==> src/rtl/efpga_cfg_pkg.sv <==
// Shared definitions for the eFPGA configuration loader: register offsets,
// CTRL/STATUS bit positions and the loader FSM state encoding.
package efpga_cfg_pkg;

    localparam logic [3:0] OFF_CTRL   = 4'h0;
    localparam logic [3:0] OFF_STATUS = 4'h4;
    localparam logic [3:0] OFF_DATA   = 4'h8;
    localparam logic [3:0] OFF_CHK    = 4'hC;

    localparam int CTRL_START = 0;
    localparam int CTRL_ABORT = 1;

    localparam int STAT_BUSY  = 0;
    localparam int STAT_DONE  = 1;
    localparam int STAT_OVF   = 2;
    localparam int STAT_CRC   = 3;
    localparam int STAT_FULL  = 4;
    localparam int STAT_EMPTY = 5;

    typedef enum logic [1:0] {
        S_IDLE,
        S_LOAD,
        S_STROBE,
        S_DONE
    } cfg_state_e;

endpackage

==> src/rtl/efpga_cfg_fifo.sv <==
// Synchronous frame FIFO with push/pop/flush and occupancy count.
// Pushes while full and pops while empty are ignored; flush has priority.
module efpga_cfg_fifo #(
    parameter int WIDTH = 32,
    parameter int DEPTH = 8
) (
    input  logic                     clk_i,
    input  logic                     rst_ni,
    input  logic                     push_i,
    input  logic                     pop_i,
    input  logic                     flush_i,
    input  logic [WIDTH-1:0]         din_i,
    output logic [WIDTH-1:0]         dout_o,
    output logic                     full_o,
    output logic                     empty_o,
    output logic [$clog2(DEPTH):0]   count_o
);

    localparam int AW = $clog2(DEPTH);

    logic [WIDTH-1:0] mem_q [DEPTH];
    logic [AW-1:0]    wr_ptr_q, rd_ptr_q;
    logic [AW:0]      count_q;
    logic             do_push, do_pop;

    assign full_o  = (count_q == (AW+1)'(DEPTH));
    assign empty_o = (count_q == '0);
    assign count_o = count_q;
    assign dout_o  = mem_q[rd_ptr_q];

    assign do_push = push_i & ~full_o & ~flush_i;
    assign do_pop  = pop_i & ~empty_o & ~flush_i;

    // Storage carries no reset so it can map onto RAM primitives.
    always_ff @(posedge clk_i) begin
        if (do_push) begin
            mem_q[wr_ptr_q] <= din_i;
        end
    end

    always_ff @(posedge clk_i or negedge rst_ni) begin
        if (!rst_ni) begin
            wr_ptr_q <= '0;
            rd_ptr_q <= '0;
            count_q  <= '0;
        end else if (flush_i) begin
            wr_ptr_q <= '0;
            rd_ptr_q <= '0;
            count_q  <= '0;
        end else begin
            if (do_push) wr_ptr_q <= wr_ptr_q + 1'b1;
            if (do_pop)  rd_ptr_q <= rd_ptr_q + 1'b1;
            case ({do_push, do_pop})
                2'b10:   count_q <= count_q + 1'b1;
                2'b01:   count_q <= count_q - 1'b1;
                default: count_q <= count_q;
            endcase
        end
    end

endmodule

==> src/rtl/efpga_cfg_loader.sv <==
// Wishbone-slave bitstream loader: buffers frames in a FIFO and replays them onto
// the fabric frame port. Optional checksum check enabled by EFPGA_CFG_CHECKSUM_EN.
module efpga_cfg_loader
    import efpga_cfg_pkg::*;
#(
    parameter logic [31:0] BASE_ADDR  = 32'h3000_0000,
    parameter int          FRAME_BITS = 32,
    parameter int          NUM_FRAMES = 20,
    parameter int          ADDR_W     = 5,
    parameter int          FIFO_DEPTH = 8
) (
    input  logic                  wb_clk_i,
    input  logic                  wb_rst_ni,
    input  logic                  wbs_stb_i,
    input  logic                  wbs_cyc_i,
    input  logic                  wbs_we_i,
    input  logic [3:0]            wbs_sel_i,
    input  logic [31:0]           wbs_adr_i,
    input  logic [31:0]           wbs_dat_i,
    output logic                  wbs_ack_o,
    output logic [31:0]           wbs_dat_o,
    output logic [ADDR_W-1:0]     cfg_frame_addr,
    output logic [FRAME_BITS-1:0] cfg_frame_data,
    output logic                  cfg_frame_strobe,
    output logic                  cfg_done
);

    localparam int CNT_W  = $clog2(NUM_FRAMES + 1);
    localparam int FCNT_W = $clog2(FIFO_DEPTH) + 1;

    cfg_state_e              state_q, state_d;
    logic [CNT_W-1:0]        frame_cnt_q, frame_cnt_d;
    logic [ADDR_W-1:0]       addr_q, addr_d;
    logic [FRAME_BITS-1:0]   data_q, data_d;
    logic                    done_q, done_d;
    logic                    ovf_q, ovf_d;
    logic                    crc_q, crc_d;
    logic                    ack_q;
    logic [31:0]             dat_q;

    logic                    hit, req, wr_req, rd_req;
    logic [3:0]              offset;
    logic                    start_req, abort_req, start_ok;
    logic                    fifo_push, fifo_pop;
    logic [FRAME_BITS-1:0]   fifo_dout;
    logic                    fifo_full, fifo_empty;
    logic [FCNT_W-1:0]       fifo_count;
    logic                    sum_ok;
    logic [31:0]             status, rdata;
    logic                    unused_ok;

    assign unused_ok = ^{wbs_sel_i, wbs_adr_i[1:0]};

    // A new request is refused while ack is high, which yields the ack-every-other-cycle rhythm.
    assign hit       = (wbs_adr_i[31:4] == BASE_ADDR[31:4]);
    assign req       = wbs_stb_i & wbs_cyc_i & hit & ~ack_q;
    assign wr_req    = req & wbs_we_i;
    assign rd_req    = req & ~wbs_we_i;
    assign offset    = wbs_adr_i[3:0];
    assign abort_req = wr_req && (offset == OFF_CTRL) && wbs_dat_i[CTRL_ABORT];
    assign start_req = wr_req && (offset == OFF_CTRL) && wbs_dat_i[CTRL_START] && !wbs_dat_i[CTRL_ABORT];
    assign start_ok  = start_req && (state_q == S_IDLE);
    assign fifo_push = wr_req && (offset == OFF_DATA);

    efpga_cfg_fifo #(
        .WIDTH (FRAME_BITS),
        .DEPTH (FIFO_DEPTH)
    ) u_fifo (
        .clk_i   (wb_clk_i),
        .rst_ni  (wb_rst_ni),
        .push_i  (fifo_push),
        .pop_i   (fifo_pop),
        .flush_i (abort_req),
        .din_i   (wbs_dat_i),
        .dout_o  (fifo_dout),
        .full_o  (fifo_full),
        .empty_o (fifo_empty),
        .count_o (fifo_count)
    );

`ifdef EFPGA_CFG_CHECKSUM_EN
    logic [31:0] sum_q, exp_q;
    logic        chk_wr;

    assign chk_wr = wr_req && (offset == OFF_CHK);
    assign sum_ok = (sum_q == exp_q);

    always_ff @(posedge wb_clk_i or negedge wb_rst_ni) begin
        if (!wb_rst_ni) begin
            sum_q <= '0;
            exp_q <= '0;
        end else begin
            if (start_ok)      sum_q <= '0;
            else if (fifo_pop) sum_q <= sum_q + 32'(fifo_dout);
            if (chk_wr)        exp_q <= wbs_dat_i;
        end
    end
`else
    assign sum_ok = 1'b1;
`endif

    always_comb begin
        state_d     = state_q;
        frame_cnt_d = frame_cnt_q;
        addr_d      = addr_q;
        data_d      = data_q;
        done_d      = done_q;
        crc_d       = crc_q;
        ovf_d       = ovf_q | (fifo_push & fifo_full);
        fifo_pop    = 1'b0;
        case (state_q)
            S_IDLE: begin
                if (start_ok) begin
                    state_d     = S_LOAD;
                    frame_cnt_d = '0;
                    done_d      = 1'b0;
                    ovf_d       = 1'b0;
                    crc_d       = 1'b0;
                end
            end
            S_LOAD: begin
                if (!fifo_empty) begin
                    fifo_pop = 1'b1;
                    addr_d   = frame_cnt_q[ADDR_W-1:0];
                    data_d   = fifo_dout;
                    state_d  = S_STROBE;
                end
            end
            S_STROBE: begin
                frame_cnt_d = frame_cnt_q + 1'b1;
                state_d     = (frame_cnt_q == CNT_W'(NUM_FRAMES - 1)) ? S_DONE : S_LOAD;
            end
            S_DONE: begin
                done_d  = sum_ok;
                crc_d   = ~sum_ok;
                state_d = S_IDLE;
            end
            default: state_d = S_IDLE;
        endcase
        if (abort_req) begin
            state_d     = S_IDLE;
            fifo_pop    = 1'b0;
            frame_cnt_d = '0;
            done_d      = 1'b0;
        end
    end

    always_comb begin
        status                = '0;
        status[STAT_BUSY]     = (state_q != S_IDLE);
        status[STAT_DONE]     = done_q;
        status[STAT_OVF]      = ovf_q;
        status[STAT_CRC]      = crc_q;
        status[STAT_FULL]     = fifo_full;
        status[STAT_EMPTY]    = fifo_empty;
        status[15:8]          = 8'(fifo_count);
        status[23:16]         = 8'(frame_cnt_q);
    end

    always_comb begin
        rdata = '0;
        case (offset)
            OFF_STATUS: rdata = status;
`ifdef EFPGA_CFG_CHECKSUM_EN
            OFF_CHK:    rdata = sum_q;
`endif
            default:    rdata = '0;
        endcase
    end

    always_ff @(posedge wb_clk_i or negedge wb_rst_ni) begin
        if (!wb_rst_ni) begin
            state_q     <= S_IDLE;
            frame_cnt_q <= '0;
            addr_q      <= '0;
            data_q      <= '0;
            done_q      <= 1'b0;
            ovf_q       <= 1'b0;
            crc_q       <= 1'b0;
            ack_q       <= 1'b0;
            dat_q       <= '0;
        end else begin
            state_q     <= state_d;
            frame_cnt_q <= frame_cnt_d;
            addr_q      <= addr_d;
            data_q      <= data_d;
            done_q      <= done_d;
            ovf_q       <= ovf_d;
            crc_q       <= crc_d;
            ack_q       <= req;
            dat_q       <= rd_req ? rdata : '0;
        end
    end

    assign wbs_ack_o        = ack_q;
    assign wbs_dat_o        = dat_q;
    assign cfg_frame_addr   = addr_q;
    assign cfg_frame_data   = data_q;
    assign cfg_frame_strobe = (state_q == S_STROBE);
    assign cfg_done         = done_q;

endmodule

==> config.mk <==
export PLATFORM = asap7
export DESIGN_NAME = efpga_cfg_loader
export DESIGN_NICKNAME = d
export VERILOG_FILES = /design/src/rtl/efpga_cfg_pkg.sv /design/src/rtl/efpga_cfg_fifo.sv /design/src/rtl/efpga_cfg_loader.sv
export SDC_FILE = /design/constraint.sdc
export NUM_CORES = 1
export LEC_CHECK = 0
export ABC_AREA = 0
export BUFFER_PORTS_ARGS = -buffer_cell BUFx4_ASAP7_75t_R
export CAP_MARGIN = 10
export CORE_AREA = 1 1 22 22.2
export CORNER = WC
export CTS_CLUSTER_DIAMETER = 50
export DETAILED_ROUTE_END_ITERATION = 12
export DIE_AREA = 0 0 23 23.2
export PLACE_DENSITY = 0.85
export RECOVER_POWER = 25
export SLEW_MARGIN = 10
export SYNTH_ARGS = -nofsm -noshare
export SYNTH_HDL_FRONTEND = slang
export SYNTH_HIERARCHICAL = 1
export SYNTH_MINIMUM_KEEP_SIZE = 0
export SYNTH_SLANG_ARGS = --single-unit
export TNS_END_PERCENT = 30
==> constraint.sdc <==
# times in ps, capacitances in fF
create_clock -name wb_clk_i -period 1000 [get_ports wb_clk_i]
set_input_delay 200 -clock wb_clk_i [delete_from_list [all_inputs] [get_ports wb_clk_i]]
set_output_delay 200 -clock wb_clk_i [all_outputs]
set_load 3 [all_outputs]
After elaboration in Yosys (flattened, before gate mapping)
Memory sizes are Yosys's and may differ from the RTL's. A register that Yosys moved wholly into a read port is not among the register bits.
Cells that the tools add are included.
{"block": "classes", "add_sub_neg": 5, "multipliers": 0, "div": 0, "mux": 27, "bitwise_logic": 16, "eq_ne": 13, "magnitude_cmp": 0, "n_reduce_logical": 23, "shifts": 0}
{"operator": "$mux W32", "n": 1}
{"operator": "$eq A28 B26 Y1 const B", "n": 1}
{"operator": "$mux W21", "n": 1}
{"operator": "$mux W3", "n": 4}
{"operator": "$and A1 B1 Y1", "n": 10}
{"operator": "$mux W5", "n": 2}
{"operator": "$pmux W5 S2", "n": 1}
{"operator": "$reduce_and A2 Y1", "n": 5}
{"operator": "$mux W1", "n": 9}
{"operator": "$reduce_bool A3 Y1", "n": 3}
{"operator": "$eq A4 B4 Y1 const B", "n": 2}
{"operator": "$logic_not A4 Y1", "n": 2}
{"operator": "$mux W2", "n": 4}
{"operator": "$pmux W2 S4", "n": 1}
{"operator": "$pmux W4 S2", "n": 1}
{"operator": "$reduce_bool A2 Y1", "n": 4}
{"operator": "$add A3 B1 Y3 const B", "n": 2}
{"operator": "$eq A2 B2 Y1 const B", "n": 3}
{"operator": "$logic_and A1 B1 Y1", "n": 6}
{"operator": "$ne A3 B2 Y1 const B", "n": 2}
{"operator": "$add A5 B1 Y5 const B", "n": 1}
{"operator": "$eq A5 B5 Y1 const B", "n": 1}
{"operator": "$not A1 Y1", "n": 5}
{"operator": "$add A4 B1 Y4 const B", "n": 1}
{"operator": "9 further kinds", "n": 12}
{"block": "totals", "n_memories": 1, "ramBits": 256, "inputBits": 73, "reg_bits": 58, "latchBits": 0, "mem_bits_ro": 0}
{"memory": "u_fifo.mem_q", "depth": 8, "word_bits": 32, "rd": 1, "rd_ports_with_merged_regs": 1, "write_ports": 1, "line": "efpga_cfg_fifo.sv:21", "source": "logic [WIDTH-1:0] mem_q [DEPTH];"}

Logic depth before layout (Yosys ltp)
Gate-level depths: netlist of run 1.
{"block": "depth", "word_depth": 12, "ltp_mapped": 16, "ltp_nobuf": 13}

Cells and area by module
The synthesis of run 1 kept the hierarchy.
{"module": "efpga_cfg_fifo", "seq_area_each_um2": 78.440, "area_each_um2": 195.941, "cells_each": 1627, "instances": 1}
{"module": "efpga_cfg_loader", "seq_area_each_um2": 23.124, "area_each_um2": 42.369, "cells_each": 309, "instances": 1}

Worst setup path before layout of run 1
No wires, ideal clock.
{"block": "synth_path", "path_type": "in2reg", "from": "input wbs_adr_i[14]", "to": "register u_fifo.count_q[2] (netlist: u_fifo/count_o[2])", "cell_stages": 16, "arrival_time_ps": 961.3, "n_path_buf": 3, "setup_slack_ps": 24.9, "path_cell_list": "OR4x1 -> OR5x1 -> OR5x1 -> OR4x2 -> BUFx4f -> INVx2 -> BUFx6f -> INVx1 -> BUFx2 -> OA211x2 -> AND2x2 -> FAx1 -> INVx1 -> OR4x1 -> OA211x2 -> OR4x1"}
{"block": "synth_via", "elab_chain_cells": 12}
{"element": "from (decl)", "line": "efpga_cfg_loader.sv:18", "source": "input logic [31:0] wbs_adr_i,"}
{"element": "$eq A28 B26 Y1 (*)", "line": "efpga_cfg_loader.sv:55", "source": "assign hit = (wbs_adr_i[31:4] == BASE_ADDR[31:4]);"}
{"element": "$and A1 B1 Y1 (*) (2 in a row)", "line": "efpga_cfg_loader.sv:56", "source": "assign req = wbs_stb_i & wbs_cyc_i & hit & ~ack_q;"}
{"element": "$and A1 B1 Y1 (*)", "line": "efpga_cfg_loader.sv:57", "source": "assign wr_req = req & wbs_we_i;"}
{"element": "$logic_and A1 B1 Y1 (*) (2 in a row)", "line": "efpga_cfg_loader.sv:60", "source": "assign abort_req = wr_req && (offset == OFF_CTRL) && wbs_dat_i[CTRL_ABORT];"}
{"element": "named net abort_req", "line": "efpga_cfg_loader.sv:43", "source": "logic start_req, abort_req, start_ok;"}
{"element": "$mux W1", "line": "efpga_cfg_loader.sv:140", "source": "if (abort_req) begin"}
{"element": "$and A1 B1 Y1 (2 in a row)", "line": "efpga_cfg_fifo.sv:32", "source": "assign do_pop = pop_i & ~empty_o & ~flush_i;"}
{"element": "$eq A2 B1 Y1 / $eq A2 B2 Y1 (equally long branches)", "line": "efpga_cfg_fifo.sv:53", "source": "case ({do_push, do_pop})"}
{"element": "$pmux W4 S2", "line": "efpga_cfg_fifo.sv:53"}
{"element": "$mux W4", "line": "efpga_cfg_fifo.sv:46", "source": "end else if (flush_i) begin"}
{"element": "to (signal assigned)", "line": "efpga_cfg_fifo.sv:54", "source": "2'b10: count_q <= count_q + 1'b1;"}
{"element": "to (signal assigned)", "line": "efpga_cfg_fifo.sv:55", "source": "2'b01: count_q <= count_q - 1'b1;"}
{"element": "to (signal assigned)", "line": "efpga_cfg_fifo.sv:56", "source": "default: count_q <= count_q;"}
{"element": "to (decl)", "line": "efpga_cfg_fifo.sv:23", "source": "logic [AW:0] count_q;"}
The timed path passes the listed nets; every way through them passes the cells marked *.
A chain may end at the register's enable or synchronous reset.

Worst setup path in the final report of run 1
{"block": "layout_path", "from": "input wbs_adr_i[14]", "to": "register u_fifo.count_q[2] (netlist: u_fifo/count_o[2])"}
{"block": "layout_via", "elab_chain_cells": 12}
{"element": "$eq A28 B26 Y1 (*)", "line": "efpga_cfg_loader.sv:55"}
{"element": "$and A1 B1 Y1 (*) (2 in a row)", "line": "efpga_cfg_loader.sv:56"}
{"element": "$and A1 B1 Y1 (*)", "line": "efpga_cfg_loader.sv:57"}
{"element": "$logic_and A1 B1 Y1 (*) (2 in a row)", "line": "efpga_cfg_loader.sv:60"}
{"element": "$mux W1 (*)", "line": "efpga_cfg_loader.sv:140"}
{"element": "named net fifo_pop", "line": "efpga_cfg_loader.sv:44", "source": "logic fifo_push, fifo_pop;"}
{"element": "$and A1 B1 Y1 (*) (2 in a row)", "line": "efpga_cfg_fifo.sv:32"}
{"element": "$eq A2 B1 Y1 / $eq A2 B2 Y1 (equally long branches)", "line": "efpga_cfg_fifo.sv:53"}
{"element": "$pmux W4 S2", "line": "efpga_cfg_fifo.sv:53"}
{"element": "$mux W4", "line": "efpga_cfg_fifo.sv:46"}
Marked as above.

==> results of run 1 <==
==> metrics by stage <==
| step | hold slack [ps] | worst slack (ps) | util (%) | std cells | area [um2] |
|---|---|---|---|---|---|
| 3_3_place_gp | 93.4 | 62.6 | 56.0 | 2144 | 247 |
| 4_1_cts | 81.0 | 192 | 58.2 | 2214 | 257 |
| 3_5_place_dp | 93.0 | 48.7 | 56.0 | 2144 | 247 |
| 6_report | 94.5 | 176 | 58.4 | 2216 | 258 |
| 5_1_grt | 99.4 | 177 | 58.4 | 2216 | 258 |
| 2_1_floorplan | 90.6 | 24.9 | - | 2022 | 242 |
==> sequential cells by signal, summed over array words and instances (netlist names) <==
signal,cells
state_q,2
cfg_done,1
u_fifo/count_o,4
u_fifo/rd_ptr_q,3
ovf_q,1
wbs_ack_o,1
wbs_dat_o,14
cfg_frame_addr,5
u_fifo/mem_q,256
frame_cnt_q,5
u_fifo/wr_ptr_q,3
cfg_frame_data,32
==> power groups by stage <==
stage / registers (mW) / logic (mW) / clock network [mW]
2_1_floorplan: 0.294 / 0.0189 / 0
3_3_place_gp: 0.295 / 0.0319 / 0
3_5_place_dp: 0.295 / 0.0323 / 0
4_1_cts: 0.286 / 0.0323 / 0.243
5_1_grt: 0.285 / 0.0339 / 0.254
6_report: 0.285 / 0.0325 / 0.243
==> area by class of cell <==
class | count | area [um2] | share of cell area, %
Tie cell | 89 | 3.89 | 1.51
Sequential cell | 327 | 102 | 39.4
Inverter | 338 | 14.8 | 5.76
Clock buffer | 69 | 9.77 | 3.79
Multi-Input combinational cell | 1074 | 106 | 41.2
Tap cell | 156 | 4.55 | 1.77
Timing Repair Buffer | 162 | 16.9 | 6.55
Clock inverter | 1 | 0.0437 | 0.0170
==> path summary, 6_finish.rpt <==
path / start / end
max in group asynchronous: wb_rst_ni / cfg_frame_addr[1]$_DFFE_PN0P_
min in group asynchronous: wb_rst_ni / cfg_frame_data[4]$_DFFE_PN0P_
hold reg to reg: ovf_q$_DFF_PN0_ / wbs_dat_o[2]$_DFF_PN0_
hold / removal: ovf_q$_DFF_PN0_ / wbs_dat_o[2]$_DFF_PN0_
setup reg to reg: wbs_ack_o$_DFF_PN0_ / u_fifo/count_o[2]$_DFFE_PN0P_
setup / recovery: wbs_adr_i[14] / u_fifo/count_o[2]$_DFFE_PN0P_
==> metal layers <==
layer	part of all wire [%]	routed length, um	track usage, %	vias up
M1	-	-	-	6670
M2	35	1860	27.4	9454
M3	47	2510	23.4	1411
M4	15	791	3.46	128
M5	2.5	133	2.27	0
M6	0	0	0	0
M7	0	0	0	-
==> kinds of logic after synthesis <==
logic type      share of synthesized area (%)
flops                                    42.6
compound gates                           22.0
xor+xnor                                0.269
fa+ha+maj                              0.0857
buf+inv                                  12.8
other cells                            0.0551
simple gates                             22.2
==> cells in the mapped netlist <==
cell type	n
INVx1	337
DFFHQNx1	256
OA21x2	172
AO21x1	153
BUFx2	150
OR4x1	140
AND4x1	132
NAND2x1	107
OA211x2	100
AO21x2	80
DFFASRHQNx1	71
AND2x2	47
OR3x1	40
NOR2x1	39
AND3x1	25
BUFx3	25
BUFx6f	15
OR2x2	5
AND5x1	4
OR3x2	4
OR5x1	4
XNOR2x2	4
BUFx4f	3
OAI21x1	3
AND3x2	2
AO22x1	2
OR4x2	2
TIEHIx1	2
AO211x2	1
AO221x1	1
AO32x1	1
AOI21x1	1
AOI22x1	1
BUFx5	1
FAx1	1
INVx2	1
NAND3x1	1
OA31x2	1
OR5x2	1
TIELOx1	1
==> worst max-delay path, cell delays in order <==
cell and delay [ps]:
BUFx4 34, OR4x1 59, OR5x1 72, OR5x1 93
OR4x2 82, AND2x2 48, OA211x2 64, AND2x2 38
FAx1 50, INVx1 34, OR4x1 59, OA211x2 54
OR4x1 61
==> layout by cell type, fill, tap and decap left out, drive strengths merged, types with 18 or more instances in the layout <==
master,n
NAND2,107
AND2,47
OA21,172
TIELO,18
AO21,233
AND4,132
OR4,142
NOR2,39
TIEHI,71
INV,339
BUF,231
AND3,27
DFFHQN,256
OR3,44
DFFASRHQN,71
OA211,100
==> qor.yml, run 1 <==
antenna_cells: 0
die_area_um2: 534
post_detail_place_hpwl_um: 3230
start_kind: "input port"
dieHeight_um: 23.2
vias: 17663
p_sw_mw: 0.122
timing.final.setup_violations: 0
synth_area_leader_cell: "DFFHQNx1"
core_region_area_um2: 441
critical_path_peak_fanout: 7
tritoncts_clock_tree: "built"
synth_largest_type_area_fraction_pct: 31.3
worst_case_register_to_register_setup_slack_ps: 254
reg2reg_depth: 12
cp.required_ps: 1126
clkLatencyLatePin_ps: 141
grt_pass1_wl_um: 8140
grt_max_degree: 110
clock_tree.root_cell: "BUFx4"
synth_sequential_area_ratio_pct: 42.6
cts.sinks: 327
worst_slew_pin_slew_ps: 312
postRouteAntennaNets: 0
row_count: 78
synth_cells: 1936
drtPass1Iterations: 4
grt_use_total_pct: 11.6
path_class: "input port to flop"
layout.nets: 2104
initial_core_util_pct: 54.0
synthToLayoutAreaGrowth_pct: 8.08
rsz0062_at_grt: "false"
worst_setup_path_end_kind: "flop"
worst_case_clock_buffer_depth: 3
share_clk_of_total_power_pct: 43.3
ys_warn_count: 33
detailedRoute.firstIterationViolations: 517
boundary_pins: 145
crit_arrival_ps: 949
finalSetupTns_ps: 0
post_cts_resized: 0
cts.hold.buffers_added: 0
relative_slew_slack_pct: 2.55
post-route-min-period_ps: 824
fill_cells: 2156
route.detailed.vias_per_inst: 7.97
cts_max_level: 2
maxCapViolations: 0
power.combinational.fraction_pct: 5.8
seq_power_share_pct: 50.9
route.final.wire_length_um: 5300
finalMaxSlewViolations: 0
post_synth_num_cell_types: 40
routedWlPerCell_um: 2.39
globalRoute.totalOverflow: 0
synth_top_cells_by_area: "DFFHQNx1 31%, DFFASRHQNx1 11%, OA21x2 7.4%"
total_power_mw: 0.561
tritoncts.num_buffers: 38
drc: 0
ys_seq_elements: 327
power.share.switching_pct: 21.7
worst_hold_path_type: "flop to flop"
cell_internal_pwr_mw: 0.436
power_density_nw_per_um2: 2180
place.gp.congestion: 0.578
ir_drop_uv: 1210
synth_area_um2: 238
finalHoldViolCount: 0
port-buffer-count: 122
timing.clock.skew_ps: 9.93
cts_setup_buffers: 0
cts.clk_slew.worst_paths_ps: 23
fmaxAchievable_ghz: 1.21
fp.dieW_um: 23
first_global_vias: 15689
p_leak_nw: 3680
post_route_cells_drive_above_1_share_pct: 31.7
hold-path-cell-count: 2
layout_worst_path_cycle_share_pct: 82.4
syn_area_per_cell_um2: 0.123
run_status: "completed"
No activity file was read; power rests on OpenSTA's default activity.
==> run 2, diff against run 1 <==
==> constraint.sdc (replaced) <==
# times in ps, capacitances in fF
create_clock -name wb_clk_i -period 660 [get_ports wb_clk_i]
set_input_delay 132 -clock wb_clk_i [delete_from_list [all_inputs] [get_ports wb_clk_i]]
set_output_delay 132 -clock wb_clk_i [all_outputs]
set_load 3 [all_outputs]
==> run 2 against run 1 <==
  * The run now ends with slew limit, setup timing unresolved
  * Sequential cell count did not move
  * Final area rose by 1.9%
  * Clock-buffer cell count fell by 2
  * Cell count rose by 2.1%
  * Largest cell class unchanged
  * Global-route usage rose by 0.35 points
==> qor.yml, run 2 (synthesized netlist as in run 1, its figures left out) <==
timing.hold.worst_endpoint: "u_fifo/mem_q[2][28]$_DFFE_PP_"
largest-register: "u_fifo/mem_q"
final_cell_mix: "333 x INVx1, 256 x DFFHQNx1, 172 x OA21x2"
route.detailed.vias_per_inst: 7.90  # -0.90%
cts.sinks: 327  # unchanged
drtPass1Iterations: 4  # unchanged
clkLatencyLatePin_ps: 146  # +5 ps
postRouteAntennaNets: 0  # unchanged
grt_max_degree: 106  # -3.6%
timing.final.setup_violations: 1  # +1
run_status: "finished, violations left"
fmaxAchievable_ghz: 1.46
timing.clock.skew_ps: 13.2  # +3.24 ps
start_kind: "flop"
globalRoute.totalOverflow: 0  # unchanged
path_class: "flop to flop"
hold-path-cell-count: 3  # +1
p_sw_mw: 0.189  # +55%
leading_cell_type_in_the_layout_fill_and_taps_excluded: "INVx1"
worst_case_register_to_register_setup_slack_ps: -26  # -281 ps
rsz0062_at_grt: "true"
tritoncts.num_buffers: 39  # +2.6%
first_global_vias: 15914  # +1.4%
route.final.wire_length_um: 5450  # +3.0%
worst_setup_path_end_kind: "flop"
dieHeight_um: 23.2  # unchanged
post_detail_place_hpwl_um: 3450  # +6.8%
relative_slew_slack_pct: -29.6  # -32 points
worst_hold_path_type: "input port to flop"
grt_use_total_pct: 11.9  # +0.35 points
synthToLayoutAreaGrowth_pct: 10.1
fp.dieW_um: 23  # unchanged
largest_reg_flops: 256  # unchanged
utilization_pct: 59.5  # +1.1 points
power.share.switching_pct: 22.1  # +0.45 points
worst_hold_startpoint: "wbs_dat_i[28]"
finalMaxSlewViolations: 61  # +61
place.gp.congestion: 0.573  # -0.88%
critical_path_peak_fanout: 3  # -4
post_dp_cell_area_um2: 251  # +1.7%
ir_drop_uv: 1700  # +40%
worst_slew_pin_slew_ps: 415  # +103 ps
finalSetupTns_ps: -26.4  # -26.4 ps
port-buffer-count: 122  # unchanged
cts_max_level: 2  # unchanged
detailedRoute.firstIterationViolations: 592  # +15%
row_count: 78  # unchanged
vias: 17868  # +1.2%
initial_core_util_pct: 54.0  # unchanged
maxCapViolations: 0  # unchanged
finalHoldViolCount: 0  # unchanged
clock_tree.root_cell: "BUFx4"
layout_worst_path_cycle_share_pct: 104
cts.clk_slew.worst_paths_ps: 23  # about the same
total_power_mw: 0.853  # +52%
power_density_nw_per_um2: 3250  # +49%
setup_ws_ps: -26.4  # -203 ps
share_clk_of_total_power_pct: 43.6  # +0.3 points
post-route-min-period_ps: 686
worst_case_clock_buffer_depth: 3  # unchanged
critical_path.reg2reg.endpoint: "u_fifo/count_o[2]$_DFFE_PN0P_"
regToRegStartpoint: "wbs_ack_o$_DFF_PN0_"
cell_internal_pwr_mw: 0.660  # +52%
post_route_cells_drive_above_1_share_pct: 33.4  # +1.7 points
seq_power_share_pct: 50.6  # -0.3 points
drc: 0  # unchanged
crit_arrival_ps: 820  # -130 ps
routedWlPerCell_um: 2.41  # +0.87%
tritoncts_clock_tree: "built"
postLayoutCellArea_um2: 262  # +1.9%
grt_pass1_wl_um: 8330  # +2.3%
core_region_area_um2: 441  # unchanged
reg2reg_depth: 12  # unchanged
layout.nets: 2150  # +2.2%
boundary_pins: 145  # unchanged
die_area_um2: 534  # unchanged
power.combinational.fraction_pct: 5.9  # about the same
violations: "slew limit, setup timing"
p_leak_nw: 3830  # +4.0%
cp.required_ps: 793  # -333 ps
antenna_cells: 0  # unchanged
[run 2: area by class of cell]
| cell class | instances | area, um2 |
|---|---|---|
| fill | 2168 | 179 |
| multi-input combinational | 1074 | 106 |
| sequential | 327 | 102 |
| timing repair buffer | 207 | 21.5 |
| inverter | 338 | 14.9 |
| clock buffer | 67 | 9.59 |
| tap | 156 | 4.55 |
| tie | 89 | 3.89 |
| clock inverter | 4 | 0.292 |
[run 2: metrics by stage]
stage	setup slack, ps	std cells	hold WS, ps
after floorplan	-186	2022	90.6
after CTS	-23.8	2255	30.7
after detailed placement	-150	2182	91.5
final	-26.4	2262	58.9
after global placement	-143	2182	92.8
after global routing	-41.5	2262	49.8
[run 2: repair_timing]
item	CTS	global route
endpoints found under the setup margin	169	217
cloned	0	1
setup buffers	2	6
hold buffers	0	0
gates resized for setup	2	17
pin swaps	8	7
hold endpoints to repair	0	0
[run 2: how the worst max path moves through the flow]
| stage | start | end | slack (ps) | cells after the start |
|---|---|---|---|---|
| 2_1_floorplan | wbs_adr_i[14] | u_fifo/count_o[2]$_DFFE_PN0P_ | -186 | 16 |
| 3_5_place_dp | wbs_adr_i[23] | u_fifo/count_o[2]$_DFFE_PN0P_ | -150 | 13 |
| 5_1_grt | wbs_ack_o$_DFF_PN0_ | u_fifo/count_o[2]$_DFFE_PN0P_ | -42 | 12 |
| 6_report | wbs_ack_o$_DFF_PN0_ | u_fifo/count_o[2]$_DFFE_PN0P_ | -26 | 12 |
| 3_3_place_gp | wbs_adr_i[23] | u_fifo/count_o[2]$_DFFE_PN0P_ | -143 | 13 |
| 4_1_cts | wbs_ack_o$_DFF_PN0_ | u_fifo/count_o[2]$_DFFE_PN0P_ | -24 | 12 |
[run 2: power by group through the flow]
| stage | clock network (mW) | registers, mW | logic, mW |
|---|---|---|---|
| floorplan | 0 | 0.445 | 0.0273 |
| global placement | 0 | 0.445 | 0.0490 |
| detailed placement | 0 | 0.445 | 0.0496 |
| CTS | 0.371 | 0.431 | 0.0498 |
| global route | 0.388 | 0.431 | 0.0523 |
| finish | 0.371 | 0.431 | 0.0500 |
[run 2: routing by layer]
metal | routed length, um | up-vias | global-route usage [%]
M7 | 0 | - | 0
M6 | 2 | 0 | 0
M5 | 114 | 4 | 2.14
M4 | 815 | 137 | 3.55
M3 | 2650 | 1420 | 24.4
M2 | 1870 | 9545 | 28.2
M1 | - | 6762 | -
[run 2: worst max-delay path: stages, from the launching register on]
cell	delay, ps
DFFASRHQNx1	82
INVx1	19
OR4x1	52
OR5x2	77
OR4x2	84
AND2x4	39
OA211x2	56
AND2x4	33
FAx1	40
INVx1	29
OR4x1	56
OA211x2	56
OR4x1	54
==> run 3, diff against run 2 <==
--- a/config.mk
+++ b/config.mk
@@ -15,6 +15,7 @@
 export DIE_AREA = 0 0 23 23.2
 export PLACE_DENSITY = 0.85
 export RECOVER_POWER = 25
+export SKIP_CTS_REPAIR_TIMING = 1
 export SLEW_MARGIN = 10
 export SYNTH_ARGS = -nofsm -noshare
 export SYNTH_HDL_FRONTEND = slang
==> run 3 against run 2 <==
  * The run still ends with slew limit, setup timing unresolved
  * Sequential cell count unchanged
  * Cell count hardly changed
  * Critical path depth unchanged
  * Clock skew decreased by 0.65 ps
  * Non-clock buffer count decreased by 2
  * Critical path type unchanged
  * First-iteration DRC count down 7.1%
  * Final area shrank 0.13%
  * Clock power about the same
  * Critical endpoint unchanged
==> qor.yml, run 3 (synthesized netlist as in run 1, its figures left out) <==
run_status: "finished, violations left"
violations: "slew limit, setup timing"
whs_ps: 59.2  # +0.295 ps
postRouteAntennaNets: 0  # unchanged
initial_core_util_pct: 54.0  # unchanged
regArea_um2: 102  # unchanged
maxCapViolations: 0  # unchanged
cp.required_ps: 793  # about the same
crit_arrival_ps: 820  # about the same
routedWlPerCell_um: 2.41  # -0.15%
worst_case_register_to_register_setup_slack_ps: -27  # about the same
cts.sinks: 327  # unchanged
timing.final.setup_violations: 1  # unchanged
p_leak_nw: 3810  # -0.35%
ir_drop_uv: 1690  # -0.40%
critPathMaxStageDelay_ps: 81  # -3 ps
relative_slew_slack_pct: -30.9  # -1.3 points
critical_path_peak_fanout: 3  # unchanged
share_clk_of_total_power_pct: 43.5  # about the same
dieHeight_um: 23.2  # unchanged
timing.critical_path.slowest_stage_cell: "DFFASRHQNx1"
boundary_pins: 145  # unchanged
critical-path-top-cell-by-count: "OR4x1"
route.detailed.vias_per_inst: 7.92  # +0.26%
timing.clock.skew_ps: 12.5  # -0.652 ps
placement.setup.worst_slack_ps: -150  # unchanged
largest-register: "u_fifo/mem_q"
timing.critical_path.cells: "INVx1 -> OR4x1 -> OR5x2 -> OR4x2 -> AND2x4 -> OA211x2 -> AND2x4 -> FAx1 -> INVx1 -> OR4x1 -> OA211x2 -> OR4x1"
finalSetupTns_ps: -27.3  # -0.914 ps
clock_tree.root_cell: "BUFx4"
drtPass1Iterations: 4  # unchanged
cts.clk_slew.worst_paths_ps: 24  # about the same
setup_ws_ps: -27.3  # -0.914 ps
antenna_cells: 0  # unchanged
layout.nets: 2148  # -0.093%
worst_hold_path_type: "input port to flop"
cts_max_level: 2  # unchanged
multi_input_area_um2: 106  # about the same
critical_path.reg2reg.endpoint: "u_fifo/count_o[2]$_DFFE_PN0P_"
largest_reg_flops: 256  # unchanged
finalHoldViolCount: 0  # unchanged
layout_worst_path_cycle_share_pct: 104  # +0.14 points
post_layout_nonfiller_instances: 2260  # -0.088%
tritoncts.num_buffers: 39  # unchanged
placedCellCount: 2182  # unchanged
cell_internal_pwr_mw: 0.660  # about the same
clkLatencyLatePin_ps: 146  # about the same
drc: 0  # unchanged
post_route_cells_drive_above_1_share_pct: 33.3  # -0.11 points
cp_top_family: "simple AND/OR/NAND/NOR gates"
path_depth: 12  # unchanged
power.combinational.fraction_pct: 5.9  # about the same
fmaxAchievable_ghz: 1.45  # -0.13%
timing.critical_path.to: "u_fifo/count_o[2]$_DFFE_PN0P_"
tritoncts_clock_tree: "built"
place.gp.congestion: 0.573  # unchanged
globalRoute.totalOverflow: 0  # unchanged
post-route-min-period_ps: 687  # +0.914 ps
first_global_vias: 15917  # +0.019%
vias: 17898  # +0.17%
post_detail_place_hpwl_um: 3450  # unchanged
power.share.switching_pct: 22.1  # -0.030 points
regToRegStartpoint: "wbs_ack_o$_DFF_PN0_"
route.final.wire_length_um: 5440  # -0.24%
fill_cells: 2177  # +0.42%
row_count: 78  # unchanged
rsz0062_at_grt: "true"
port-buffer-count: 122  # unchanged
leading_cell_type_in_the_layout_fill_and_taps_excluded: "INVx1"
seq_power_share_pct: 50.6  # about the same
worst_slew_pin_slew_ps: 419  # +4.25 ps
fp.dieW_um: 23  # unchanged
critical_path_origin: "wbs_ack_o$_DFF_PN0_"
timing.critical_path.buf_inv: 2  # unchanged
path_class: "flop to flop"
start_kind: "flop"
finalMaxSlewViolations: 61  # unchanged
die_area_um2: 534  # unchanged
worst_setup_path_end_kind: "flop"
core_region_area_um2: 441  # unchanged
final_cell_mix: "333 x INVx1, 256 x DFFHQNx1, 172 x OA21x2"
grt_max_degree: 106  # unchanged
p_sw_mw: 0.188  # -0.18%
grt_pass1_wl_um: 8320  # -0.11%
total_power_mw: 0.852  # about the same
detailedRoute.firstIterationViolations: 550  # -7.1%
power_density_nw_per_um2: 3250  # about the same
synthToLayoutAreaGrowth_pct: 10.0
worst_case_clock_buffer_depth: 3  # unchanged
reg2reg_depth: 12  # unchanged
grt_use_total_pct: 11.9  # -0.014 points
==> run 3: through the flow <==
step	cell area, um2	utilization, %
final	262	59.4
after global routing	262	59.4
after CTS	261	59.2
after detailed placement	251	56.9
after global placement	251	56.9
after floorplan	244	-
==> run 3: area by class of cell <==
cell class,count,share of cell area [%]
inverters,338,5.68
multi-input cells,1074,40.5
repair buffers,205,8.06
flip-flops and latches,327,38.7
clock inverters,4,0.111
clock buffers,67,3.66
well taps,156,1.74
tie cells,89,1.49
==> run 3: worst min-delay path by stage <==
| stage | startpoint | to | slack (ps) | depth (start not counted) |
|---|---|---|---|---|
| floorplan | ovf_q$_DFF_PN0_ | wbs_dat_o[2]$_DFF_PN0_ | 91 | 2 |
| global route | wbs_dat_i[28] | u_fifo/mem_q[0][28]$_DFFE_PP_ | 50 | 3 |
| CTS | wb_rst_ni | cfg_frame_data[5]$_DFFE_PN0P_ | 31 | 1 |
| detailed placement | ovf_q$_DFF_PN0_ | wbs_dat_o[2]$_DFF_PN0_ | 91 | 2 |
| finish | wbs_dat_i[26] | u_fifo/mem_q[0][26]$_DFFE_PP_ | 59 | 3 |
| global placement | ovf_q$_DFF_PN0_ | wbs_dat_o[2]$_DFF_PN0_ | 93 | 2 |
==> run 3: worst min-delay path: stages <==
cell    delay [ps]
BUFx4           41
AND4x1          27
AO21x1          26
==> run 3: power groups by stage <==
stage               Clock (mW)  Sequential [mW]  Combinational (mW)
floorplan                    0            0.445              0.0273
global placement             0            0.445              0.0490
detailed placement           0            0.445              0.0496
CTS                      0.371            0.431              0.0497
global route             0.388            0.431              0.0523
finish                   0.371            0.431              0.0500
==> run 3: per-layer routing <==
metal / vias to the layer above / routed length (um) / global-route usage, %
M2: 9542 / 1890 / 28.1
M7: - / 0 / 0
M3: 1473 / 2630 / 24.4
M5: 0 / 115 / 2.07
M6: 0 / 0 / 0
M1: 6758 / - / -
M4: 125 / 801 / 3.62
